`config.mk`:
```
export PLATFORM = ihp-sg13g2
export DESIGN_NAME = piso_serializer
export DESIGN_NICKNAME = d
export VERILOG_FILES = /design/src/rtl/piso_pkg.sv /design/src/rtl/piso_serializer_bit_counter.sv /design/src/rtl/piso_serializer.sv
export SDC_FILE = /design/constraint.sdc
export NUM_CORES = 1
export LEC_CHECK = 0
export BUFFER_PORTS_ARGS = -buffer_cell sg13g2_buf_2
export CAP_MARGIN = 20
export CELL_PAD_IN_SITES_DETAIL_PLACEMENT = 0
export CELL_PAD_IN_SITES_GLOBAL_PLACEMENT = 1
export CORE_AREA = 24 24 87 90
export CTS_CLUSTER_DIAMETER = 100
export DETAILED_ROUTE_END_ITERATION = 8
export DIE_AREA = 0 0 111 114
export PLACE_DENSITY_LB_ADDON = 0.1
export SYNTH_ARGS = -nofsm -noshare
export SYNTH_HDL_FRONTEND = slang
export SYNTH_SLANG_ARGS = --single-unit
```
`constraint.sdc`:
```
create_clock -name clk -period 0.8 [get_ports clk]
set_input_delay 0.04 -clock clk [delete_from_list [all_inputs] [get_ports clk]]
set_output_delay 0.04 -clock clk [all_outputs]
set_load 0.05 [all_outputs]
```
`src/rtl/piso_pkg.sv`:
```
// Shared state type and frame-length helper for the piso_serializer slice.
// Build option PISO_PARITY_EN appends one even-parity bit to every frame.
package piso_pkg;

   typedef enum logic {
      IDLE  = 1'b0,
      SHIFT = 1'b1
   } state_e;

`ifdef PISO_PARITY_EN
   localparam int unsigned PARITY_BITS = 1;
`else
   localparam int unsigned PARITY_BITS = 0;
`endif

   // Number of serial bits per frame for a given data width.
   function automatic int unsigned frame_len(input int unsigned width);
      return width + PARITY_BITS;
   endfunction

endpackage

```
`src/rtl/piso_serializer_bit_counter.sv`:
```
// Bit-position counter for the serializer: sync clear, enable, and decodes of
// the terminal value (LAST) and the value just before it.
module bit_counter #(
   parameter int unsigned CNT_W = 3,
   parameter int unsigned LAST  = 3
) (
   input  logic clk,
   input  logic rst_n,
   input  logic clr_i,
   input  logic en_i,
   output logic tc_o,
   output logic pre_tc_o
);

   localparam logic [CNT_W-1:0] LAST_C = CNT_W'(LAST);
   localparam logic [CNT_W-1:0] PRE_C  = CNT_W'(LAST - 1);

   logic [CNT_W-1:0] count_q;
   logic [CNT_W-1:0] count_d;

   // NOTE: every signal written here gets a default first, so no path leaves it unassigned and no latch is inferred.
   always_comb begin
      count_d = count_q;
      if (clr_i) begin
         count_d = '0;
      end else if (en_i) begin
         count_d = count_q + 1'b1;
      end
   end

   // NOTE: state updates use <= so every flop samples pre-edge values regardless of statement order.
   always_ff @(posedge clk) begin
      if (!rst_n) begin
         count_q <= '0;
      end else begin
         count_q <= count_d;
      end
   end

   assign tc_o     = (count_q == LAST_C);
   assign pre_tc_o = (count_q == PRE_C);

endmodule

```
`src/rtl/piso_serializer.sv`:
```
// Parallel-in/serial-out stage, MSB first, valid/ready word input, gapless back-to-back frames.
// Build option PISO_PARITY_EN adds a trailing even-parity bit; ports are identical in both builds.
module piso_serializer
   import piso_pkg::*;
#(
   parameter  int unsigned WIDTH = 4,
   localparam int unsigned CNT_W = $clog2(WIDTH + 1)
) (
   input  logic             clk,
   input  logic             reset,
   input  logic             load_valid,
   input  logic [WIDTH-1:0] load_data,
   output logic             load_ready,
   output logic             ser_out,
   output logic             ser_valid,
   output logic             frame_done
);

   localparam int unsigned FRAME_LEN = frame_len(WIDTH);

   state_e           state_q, state_d;
   logic [WIDTH-1:0] shreg_q, shreg_d;
   logic             ser_out_q, ser_out_d;
   logic             ser_valid_q, ser_valid_d;
   logic             frame_done_q, frame_done_d;
   logic             ready_en_q;
   logic             accept;
   logic             advance;
   logic             cnt_clr;
   logic             cnt_tc;
   logic             cnt_pre_tc;
`ifdef PISO_PARITY_EN
   logic             parity_q, parity_d;
`endif

   bit_counter #(
      .CNT_W (CNT_W),
      .LAST  (FRAME_LEN - 1)
   ) u_bit_counter (
      .clk      (clk),
      .rst_n    (reset),
      .clr_i    (cnt_clr),
      .en_i     (advance),
      .tc_o     (cnt_tc),
      .pre_tc_o (cnt_pre_tc)
   );

   // ready_en_q holds load_ready low through reset and for the first cycle after release.
   assign load_ready = ready_en_q && ((state_q == IDLE) || ((state_q == SHIFT) && cnt_tc));
   assign accept     = load_valid && load_ready;
   assign advance    = (state_q == SHIFT) && !cnt_tc && !accept;
   assign cnt_clr    = accept || ((state_q == SHIFT) && cnt_tc);

   // The shift register is preloaded already shifted: the MSB goes straight to ser_out on accept.
   always_comb begin
      state_d      = state_q;
      shreg_d      = shreg_q;
      ser_out_d    = 1'b0;
      ser_valid_d  = 1'b0;
      frame_done_d = 1'b0;
`ifdef PISO_PARITY_EN
      parity_d     = parity_q;
`endif
      if (accept) begin
         state_d     = SHIFT;
         shreg_d     = load_data << 1;
         ser_out_d   = load_data[WIDTH-1];
         ser_valid_d = 1'b1;
`ifdef PISO_PARITY_EN
         parity_d    = ^load_data;
`endif
      end else if (advance) begin
         shreg_d      = shreg_q << 1;
         ser_out_d    = shreg_q[WIDTH-1];
         ser_valid_d  = 1'b1;
         frame_done_d = cnt_pre_tc;
`ifdef PISO_PARITY_EN
         if (cnt_pre_tc) begin
            ser_out_d = parity_q;
         end
`endif
      end else if (state_q == SHIFT) begin
         state_d = IDLE;
      end
   end

   // NOTE: the shift register is cleared on reset so ser_out can never replay a stale word.
   always_ff @(posedge clk) begin
      if (!reset) begin
         state_q      <= IDLE;
         shreg_q      <= '0;
         ser_out_q    <= 1'b0;
         ser_valid_q  <= 1'b0;
         frame_done_q <= 1'b0;
         ready_en_q   <= 1'b0;
      end else begin
         state_q      <= state_d;
         shreg_q      <= shreg_d;
         ser_out_q    <= ser_out_d;
         ser_valid_q  <= ser_valid_d;
         frame_done_q <= frame_done_d;
         ready_en_q   <= 1'b1;
      end
   end

`ifdef PISO_PARITY_EN
   always_ff @(posedge clk) begin
      if (!reset) begin
         parity_q <= 1'b0;
      end else begin
         parity_q <= parity_d;
      end
   end
`endif

   assign ser_out    = ser_out_q;
   assign ser_valid  = ser_valid_q;
   assign frame_done = frame_done_q;

endmodule

```
==> results of run 1 <==
[stage by stage]
stage	setup TNS, ns	hold slack [ns]	cell area [um2]	power (mW)
floorplan	0	0.07223	981.6	0.8485
global placement	-0.02105	0.1668	1100	0.8857
global route	-0.3105	0.1120	1201	1.129
finish	-0.02277	0.1172	1201	1.083
CTS	-0.05184	0.1098	1187	1.091
detailed placement	0	0.1645	1100	0.8824
[per-layer routing]
metal   track usage (%)  vias up  part of all wire, %
Metal4                0        0                 0.60
Metal2            5.013      180                   49
Metal1                -      231                    -
Metal3            3.382        4                   50
Metal5                0        -                    0
[final cells by class]
type	instances	area, um2
Multi-Input combinational cell	32	342.9
Sequential cell	11	538.9
Clock buffer	3	27.22
Timing Repair Buffer	20	190.5
Clock inverter	1	5.443
Fill cell	266	2602
Inverter	3	16.33
Tie cell	11	79.83
[how the worst max path moves through the flow]
stage                       endpoint                     start  depth (start not counted)
final                     load_ready  u_bit_counter.count_q[2]                          4
after global routing      load_ready  u_bit_counter.count_q[2]                          4
after CTS                 load_ready  u_bit_counter.count_q[2]                          4
after detailed placement  shreg_q[3]  u_bit_counter.count_q[2]                          3
after global placement    shreg_q[3]  u_bit_counter.count_q[2]                          3
after floorplan           load_ready  u_bit_counter.count_q[0]                          3
[critical path, cell delays in order (launching register included)]
cell	delay, ns
dfrbpq_1	0.19
nand3b_1	0.15
nand2_2	0.07
and2_1	0.11
buf_8	0.09
[Yosys cell counts]
library cell	number
xor2_1	1
o21ai_1	1
dfrbpq_1	11
and2_1	1
nand3_1	3
inv_1	3
mux2_1	1
a22oi_1	1
a21o_1	1
a21oi_1	6
a221oi_1	2
nor2_1	4
buf_2	1
nand2_2	2
and3_1	3
nor3_1	1
tiehi	1
and4_1	1
nor2b_1	3
nand3b_1	1
[flip-flops by register name (all words and copies together), names as in the netlist]
name / count
frame_done: 1
ready_en_q: 1
ser_out: 1
ser_valid: 1
shreg_q: 3
state_q: 1
u_bit_counter.count_q: 3
[logic make-up (layout without fill, tap and decap cells)]
logic type      after synthesis  count (layout)  share of synthesized area (%)
simple gates                 19              19                          20.76
compound gates               11              11                          12.77
flops                        11              11                          59.28
buf+inv                       4              27                          2.795
other cells                   1              11                         0.7984
xor+xnor                      1               1                          1.597
mux                           1               1                          1.996
[report_power, final]
group,internal [mW],switching (mW)
clock,0.0790,0.124
combinational,0.0462,0.0575
sequential,0.766,0.0102
total,0.891,0.192
[what timing repair did]
action	4_1_cts	5_1_grt
pin swaps	3	1
hold buffers	1	0
resized for setup	3	2
endpoints found under the hold margin	1	0
setup endpoints to repair	2	6
setup buffers	3	1
==> qor.yml, run 1 <==
grt:
  grt_pass1_vias: 438
  grt_use_total_pct: 2.046
  grt_antenna_before_repair: 0
  grt_remaining_overflow: 0
  grt_pass1_wl_um: 2635
  grt_max_degree: 9
floorplan:
  tap-cell-count: 0
  num_io_pins: 11
  dieArea_um2: 12650
  core_area_um2: 3803
  initial_core_util_pct: 23.90
  chipHeight_um: 114
  die_w_um: 111
  fp-row-count: 16
logic_synthesis:
  yosysWarnings: 1
  ys_ff_latch: 11
  yosys.area.top_type: "dfrbpq_1"
  ys_types: 20
  ys_seq_area_share_pct: 59.28
  synth_area_leaders: "dfrbpq_1 59%, a21oi_1 6.0%, and3_1 4.2%, a221oi_1 3.2%, nor2_1 3.2%"
  netlist_instances: 48
  synth_top_area_share_pct: 59.28
  syn_area_um2: 909.0
  syn_avg_cell_area_um2: 18.94
pwr:
  power_leakage_nw: 164.9
  p_per_area_nw_per_um2: 901.4
  ir_drop_mv: 4.844
timing:
  worst_slew_pin_slew_ns: 0.1696
  fin_skew_ns: 0.002582
  fin_crit_ns: 0.8193
  setup_slack_ns: -0.01933
  drv_slew: 0
  hold_viol: 0
  drv_fanout: 0
  rsz0062_at_grt: "true"
  finalSetupViolations: 2
  post-route-period-util_pct: 102.4
  fmax_mhz: 1221
  relSlewSlack_pct: 93.24
cells_and_area:
  layout_common_cells: "14 x buf_2, 11 x dfrbpq_1, 11 x tiehi, 7 x buf_1, 5 x a21oi_1"
  final_core_util_pct: 31.58
  diodes: 0
  drive_gt1_share_pct: 22.22
  final_common_cell: "buf_2"
  final_net_count: 89
  synthToLayoutAreaGrowth_pct: 32.14
  final_cells: 81
routing:
  vias: 415
  wl_metal3_um: 831
  wl_per_cell_um: 20.49
  wl_um: 1660
  drc_errors: 0
  ant_nets: 0
  metal4_length_um: 10
  drtIter0Drc: 52
  vias_per_cell: 5.123
  wl_metal2_um: 818
  dr.pass1.iters: 2
clock_tree:
  cts.sinks: 11
  clk-insertion-delay-late_ns: 0.17
  cts_buffers: 3
  htree_levels: 1
  clk_pin_slew_ns: 0.07
  cts_tree: "built"
  root_buffer: "buf_2"
  clockBufferDepth: 2
worst_setup_path:
  worst-r2r-cell-count: 4
  cp.arrival_ns: 0.78
  critPathKind: "reg2out"
  cp_max_fo: 2
  reg2reg_from: "u_bit_counter.count_q[2]"
  worstPathRequired_ns: 0.76
  rrSetupSlack_ns: 0
  start_kind: "flop"
  end_kind: "output port"
  timing.rr.end: "shreg_q[3]"
placement:
  place_ws_ns: 0.01787
  io_buffers: 10
  dp.cells: 72
  post-dp-hpwl_um: 1324
  routabilityCongestion: 0.4952
min_path:
  hp-start: "load_data[3]"
  holdCritPathClass: "in2reg"
  min_to: "ser_out"
  whs_path_depth: 4
outcome:
  outcome: "complete, but fails checks"
  violations: "setup timing"
flow_run:
  cap_violations: 0
Power figures use the tool's default switching activity.
==> inputs of run 2 (changes only) <==
--- a/config.mk
+++ b/config.mk
@@ -10,7 +10,8 @@
 export CELL_PAD_IN_SITES_DETAIL_PLACEMENT = 0
 export CELL_PAD_IN_SITES_GLOBAL_PLACEMENT = 1
 export CORE_AREA = 24 24 87 90
-export CTS_CLUSTER_DIAMETER = 100
+export CTS_BUF_LIST = sg13g2_buf_4
+export CTS_CLUSTER_DIAMETER = 60
 export DETAILED_ROUTE_END_ITERATION = 8
 export DIE_AREA = 0 0 111 114
 export PLACE_DENSITY_LB_ADDON = 0.1
==> qor.yml, run 2 (same netlist as run 1, synthesis figures left out) <==
outcome:
  outcome: "complete, but fails checks"  # unchanged
  violations: "setup timing"  # unchanged
timing:
  setup_slack_ns: -0.009469  # was -0.01933 ns
  rsz0062_at_grt: "true"  # unchanged
  drv_slew: 0  # unchanged
  fin_crit_ns: 0.8095  # was 0.8193 ns
  fmax_mhz: 1235  # was 1221 MHz
  drv_fanout: 0  # unchanged
  fin_skew_ns: 0.001269  # was 0.002582 ns
  post-route-period-util_pct: 101.2  # was 102.4%
  hold_viol: 0  # unchanged
  finalSetupViolations: 2  # unchanged
  worst_slew_pin_slew_ns: 0.1716  # was 0.1696 ns
  relSlewSlack_pct: 93.16  # was 93.24%
placement:
  routabilityCongestion: 0.4952  # unchanged
  post-dp-hpwl_um: 1324  # unchanged
  place_area_um2: 1100  # unchanged
  io_buffers: 10  # unchanged
  dp.cells: 72  # unchanged
flow_run:
  cap_violations: 0  # unchanged
grt:
  grt_pass1_wl_um: 2635  # unchanged
  grt_pass1_vias: 438  # unchanged
  grt_antenna_before_repair: 0  # unchanged
  grt_remaining_overflow: 0  # unchanged
  grt_use_total_pct: 2.046  # unchanged
  grt_max_degree: 9  # unchanged
worst_setup_path:
  start_kind: "flop"  # unchanged
  path_buf_inv: 1  # unchanged
  cp_max_fo: 2  # unchanged
  cpPeakStageDelay_ns: 0.18  # was 0.19 ns
  cp_top_family: "simple AND/OR/NAND/NOR gates"  # unchanged
  critPathKind: "reg2out"  # unchanged
  end_kind: "output port"  # unchanged
  slowest_stage: "dfrbpq_1"  # unchanged
  cp.arrival_ns: 0.77  # was 0.78 ns
  cp_cell_sequence: "nand3b_1 -> nand2_2 -> and2_1 -> buf_8"  # unchanged
  worstPathRequired_ns: 0.76  # about the same
cells_and_area:
  final_cells: 81  # unchanged
  diodes: 0  # unchanged
  synthToLayoutAreaGrowth_pct: 33.93  # was 32.14%
  multi_input_area_um2: 342.9  # unchanged
  drive_gt1_share_pct: 22.22  # unchanged
  final_net_count: 89  # unchanged
  largest_registers: "shreg_q (3), u_bit_counter.count_q (3)"  # unchanged
  regArea_um2: 538.9  # unchanged
  num-fill-cells: 265  # was 266
  layout_common_cells: "11 x dfrbpq_1, 11 x tiehi, 11 x buf_2, 7 x buf_1, 5 x a21oi_1"  # was 14 x buf_2, 11 x dfrbpq_1, 11 x tiehi, 7 x buf_1, 5 x a21oi_1
  design_area_um2: 1217  # was 1201 um2
floorplan:
  chipHeight_um: 114  # unchanged
  dieArea_um2: 12650  # unchanged
  num_io_pins: 11  # unchanged
  die_w_um: 111  # unchanged
  tap-cell-count: 0  # unchanged
  fp-row-count: 16  # unchanged
  core_area_um2: 3803  # unchanged
  initial_core_util_pct: 23.90  # unchanged
routing:
  vias_per_cell: 5.062  # was 5.123
  wl_um: 1652  # was 1660 um
  drtIter0Drc: 55  # was 52
  wl_per_cell_um: 20.40  # was 20.49 um
  wl_metal3_um: 826  # was 831 um
  drc_errors: 0  # unchanged
  ant_nets: 0  # unchanged
  dr.pass1.iters: 3  # was 2
  vias: 410  # was 415
  metal4_length_um: 6  # was 10 um
  wl_metal2_um: 819  # was 818 um
clock_tree:
  cts_tree: "built"  # unchanged
  clk_pin_slew_ns: 0.05  # was 0.07 ns
  cts_buffers: 3  # unchanged
  cts.sinks: 11  # unchanged
  root_buffer: "buf_4"  # was buf_2
  clockBufferDepth: 2  # unchanged
  htree_levels: 1  # unchanged
  clk-insertion-delay-late_ns: 0.17  # about the same
pwr:
  p_per_area_nw_per_um2: 948.6  # was 901.4 nW/um2
  ir_drop_mv: 4.878  # was 4.844 mV
  total_power_mw: 1.155  # was 1.083 mW
  power_leakage_nw: 164.6  # was 164.9 nW
min_path:
  holdCritPathClass: "in2reg"  # unchanged
==> run 2: cell type report <==
class | count | area share, %
Clock buffer | 3 | 3.577
Timing Repair Buffer | 20 | 15.65
Sequential cell | 11 | 44.26
Multi-Input combinational cell | 32 | 28.17
Tie cell | 11 | 6.557
Inverter | 3 | 1.341
Clock inverter | 1 | 0.4471
==> run 2: per-layer routing <==
metal	vias to the layer above	part of all wire (%)	global-route usage [%]
Metal4	0	0.36	0
Metal2	176	50	5.013
Metal1	232	-	-
Metal3	2	50	3.382
Metal5	-	0	0
==> run 2: path summary, 6_finish.rpt <==
path,start,endpoint,slack (ns),depth (start not counted)
worst max-delay path,u_bit_counter.count_q[2],load_ready,-0.009,4
worst min-delay path,load_data[3],ser_out,0.12,4
worst max register to register,u_bit_counter.count_q[2],shreg_q[3],-0.009,4
worst min register to register,u_bit_counter.count_q[2],u_bit_counter.count_q[2],0.29,2
==> run 2: report_power, final <==
part,total (mW),switching (mW),internal [mW]
Sequential,0.781,0.0103,0.771
Clock,0.270,0.128,0.142
Combinational,0.104,0.0579,0.0462
==> run 2: what timing repair did <==
item	CTS	global route
pin swaps	2	2
hold buffers	1	0
endpoints found under the setup margin	1	6
gates resized for setup	3	2
setup buffers	3	1
endpoints found under the hold margin	1	0
==> run 2: worst min-delay path, delay by kind of cell <==
kind / cells / cell delay [ns]
compound gates: 2 / 0.11
buf+inv: 1 / 0.06
simple gates: 1 / 0.04
==> run 2: through the flow <==
step	setup TNS [ns]	hold WS, ns	utilization, %	setup WS (ns)
floorplan	0	0.07223	-	0.05227
global placement	-0.02105	0.1668	28.91	-0.02105
detailed placement	0	0.1645	28.91	0.01787
CTS	-0.02987	0.1136	31.63	-0.01997
global route	-0.2352	0.1258	32.01	-0.07520
finish	-0.01634	0.1202	32.01	-0.009469
==> inputs of run 3 (changes only) <==
--- a/config.mk
+++ b/config.mk
@@ -7,13 +7,13 @@
 export LEC_CHECK = 0
 export BUFFER_PORTS_ARGS = -buffer_cell sg13g2_buf_2
 export CAP_MARGIN = 20
-export CELL_PAD_IN_SITES_DETAIL_PLACEMENT = 0
+export CELL_PAD_IN_SITES_DETAIL_PLACEMENT = 1
 export CELL_PAD_IN_SITES_GLOBAL_PLACEMENT = 1
-export CORE_AREA = 24 24 87 90
+export CORE_AREA = 18 18 81 84
 export CTS_BUF_LIST = sg13g2_buf_4
 export CTS_CLUSTER_DIAMETER = 60
 export DETAILED_ROUTE_END_ITERATION = 8
-export DIE_AREA = 0 0 111 114
+export DIE_AREA = 0 0 99 102
 export PLACE_DENSITY_LB_ADDON = 0.1
 export SYNTH_ARGS = -nofsm -noshare
 export SYNTH_HDL_FRONTEND = slang
==> qor.yml, run 3 (same netlist as run 1, synthesis figures left out) <==
pwr:
  p_per_area_nw_per_um2: 952.6  # was 948.6 nW/um2
  power_leakage_nw: 173.5  # was 164.6 nW
  pwr-share-clk_pct: 22.8  # was 23.3%
  p_int_uw: 958.0  # was 958.8 uW
  total_power_mw: 1.146  # was 1.155 mW
  seqPwrFrac_pct: 68.2  # was 67.6%
  p_sw_uw: 187.8  # was 195.9 uW
  comb_power_share_pct: 9.0  # about the same
  swShare_pct: 16.39  # was 16.96%
  ir_drop_mv: 2.455  # was 4.878 mV
timing:
  fin_skew_ns: 0.004120  # was 0.001269 ns
  relSlewSlack_pct: 93.63  # was 93.16%
  rsz0062_at_grt: "true"  # unchanged
  fin_crit_ns: 0.8101  # was 0.8095 ns
  finalSetupTns_ns: -0.01009  # was -0.01634 ns
  hold_viol: 0  # unchanged
  fmax_mhz: 1234  # was 1235 MHz
  drv_slew: 0  # unchanged
  post-route-period-util_pct: 101.3  # was 101.2%
  setup_slack_ns: -0.01009  # was -0.009469 ns
  whs_ns: 0.1347  # was 0.1202 ns
  finalSetupViolations: 1  # was 2
  worst_slew_pin_slew_ns: 0.1597  # was 0.1716 ns
  drv_fanout: 0  # unchanged
clock_tree:
  root_buffer: "buf_4"  # unchanged
  cts_tree: "built"  # unchanged
  htree_levels: 1  # unchanged
  cts.sinks: 11  # unchanged
  cts_buffers: 3  # unchanged
  clk_pin_slew_ns: 0.04  # was 0.05 ns
  clk-insertion-delay-late_ns: 0.17  # about the same
  clockBufferDepth: 2  # unchanged
worst_setup_path:
  worstPathRequired_ns: 0.76  # about the same
  end_kind: "output port"  # unchanged
  cp_cell_sequence: "nand3b_1 -> nand2_2 -> and2_1 -> buf_8"  # unchanged
  reg2reg_from: "u_bit_counter.count_q[2]"  # unchanged
  start_kind: "flop"  # unchanged
  crit_start: "u_bit_counter.count_q[2]"  # unchanged
  cpPeakStageDelay_ns: 0.19  # was 0.18 ns
  cp.arrival_ns: 0.77  # about the same
  timing.rr.end: "shreg_q[3]"  # unchanged
  rrSetupSlack_ns: 0.01  # was -0.009 ns
  cp_max_fo: 2  # unchanged
  worst-r2r-cell-count: 4  # unchanged
  critPathKind: "reg2out"  # unchanged
  slowest_stage: "dfrbpq_2"  # was dfrbpq_1
min_path:
  holdCritPathClass: "in2reg"  # unchanged
  hp-start: "load_data[3]"  # unchanged
  min_to: "ser_out"  # unchanged
  whs_path_depth: 4  # unchanged
placement:
  io_buffers: 10  # unchanged
  post-dp-hpwl_um: 1293  # was 1324 um
  routabilityCongestion: 0.4355  # was 0.4952
cells_and_area:
  drive_gt1_share_pct: 22.78  # was 22.22%
  final_core_util_pct: 30.00  # was 32.01%
  synthToLayoutAreaGrowth_pct: 32.34  # was 33.93%
  final_net_count: 87  # was 89
  largest_registers: "shreg_q (3), u_bit_counter.count_q (3)"  # unchanged
  final_common_cell: "tiehi"
  num-fill-cells: 300  # was 265
  layout_common_cells: "11 x tiehi, 10 x dfrbpq_1, 10 x buf_2, 6 x buf_1, 5 x a21oi_1"  # was 11 x dfrbpq_1, 11 x tiehi, 11 x buf_2, 7 x buf_1, 5 x a21oi_1
  diodes: 0  # unchanged
floorplan:
  initial_core_util_pct: 22.67  # was 23.90%
  dieArea_um2: 10100  # was 12,650 um2
  die_w_um: 99  # was 111 um
  tap-cell-count: 0  # unchanged
  num_io_pins: 11  # unchanged
  fp-row-count: 17  # was 16
  chipHeight_um: 102  # was 114 um
  core_area_um2: 4010  # was 3803 um2
routing:
  metal4_length_um: 0  # was 6 um
  vias_per_cell: 4.861  # was 5.062
  wl_metal3_um: 625  # was 826 um
  wl_metal2_um: 1011  # was 819 um
  drtIter0Drc: 24  # was 55
  dr.pass1.iters: 2  # was 3
  wl_per_cell_um: 20.71  # was 20.40 um
  drc_errors: 0  # unchanged
  ant_nets: 0  # unchanged
  wl_um: 1636  # was 1652 um
  vias: 384  # was 410
grt:
  grt_antenna_before_repair: 0  # unchanged
  grt_max_degree: 9  # unchanged
  grt_pass1_wl_um: 2721  # was 2635 um
  grt_use_total_pct: 2.607  # was 2.046%
  grt_pass1_vias: 418  # was 438
  grt_remaining_overflow: 0  # unchanged
outcome:
  outcome: "complete, but fails checks"  # unchanged
  violations: "setup timing"  # unchanged
flow_run:
  cap_violations: 0  # unchanged
run 3: cell count changes in the layout (fill, tap and decap cells not counted):
cell,before,now
buf_2,11,10
buf_1,7,6
dfrbpq_1,11,10
dfrbpq_2,0,1
run 3: final cells by class:
cell class / count / area (um2) / share of cell area (%)
Multi-Input combinational cell: 32 / 342.9 / 28.51
Clock buffer: 3 / 43.55 / 3.620
Timing Repair Buffer: 18 / 174.2 / 14.48
Inverter: 3 / 16.33 / 1.357
Clock inverter: 1 / 5.443 / 0.4525
Sequential cell: 11 / 540.7 / 44.95
Tie cell: 11 / 79.83 / 6.636
run 3: timing repair:
action / 4_1_cts / 5_1_grt
pin swaps: 0 / 0
endpoints found under the setup margin: 1 / 9
hold buffers: 1 / 0
setup buffers: 3 / 0
gates resized for setup: 3 / 2
endpoints found under the hold margin: 1 / 0
run 3: through the flow:
step,setup WS [ns],cells,area [um2]
after detailed placement,-0.002540,72,1100
final,-0.01009,79,1203
after CTS,-0.02779,79,1199
after global placement,0.004494,72,1100
after global routing,-0.07394,79,1203
after floorplan,0.05227,58,981.6
run 3: how the worst max path moves through the flow:
stage                 endpoint  cells past startpoint
floorplan           load_ready                      3
global placement    load_ready                      4
detailed placement  load_ready                      4
finish              load_ready                      4
CTS                 load_ready                      4
global route        load_ready                      4
run 3: layer usage:
layer	GRT usage, %	vias to the layer above	part of all wire (%)
Metal4	0	0	0
Metal1	-	229	-
Metal3	3.344	0	38
Metal2	7.522	155	62
Metal5	0	-	0
run 3: worst max-delay path: cells and delay by family (launching register included):
kind / cells / cell delay [ns]
simple gates: 3 / 0.32
buf+inv: 1 / 0.09
flops: 1 / 0.19
run 3: power groups by stage:
stage | registers [mW] | logic [mW] | clock network [mW]
after floorplan | 0.796 | 0.0521 | 0
final | 0.782 | 0.103 | 0.261
after detailed placement | 0.791 | 0.0918 | 0
after CTS | 0.781 | 0.103 | 0.277
after global placement | 0.791 | 0.0931 | 0
after global routing | 0.783 | 0.115 | 0.297
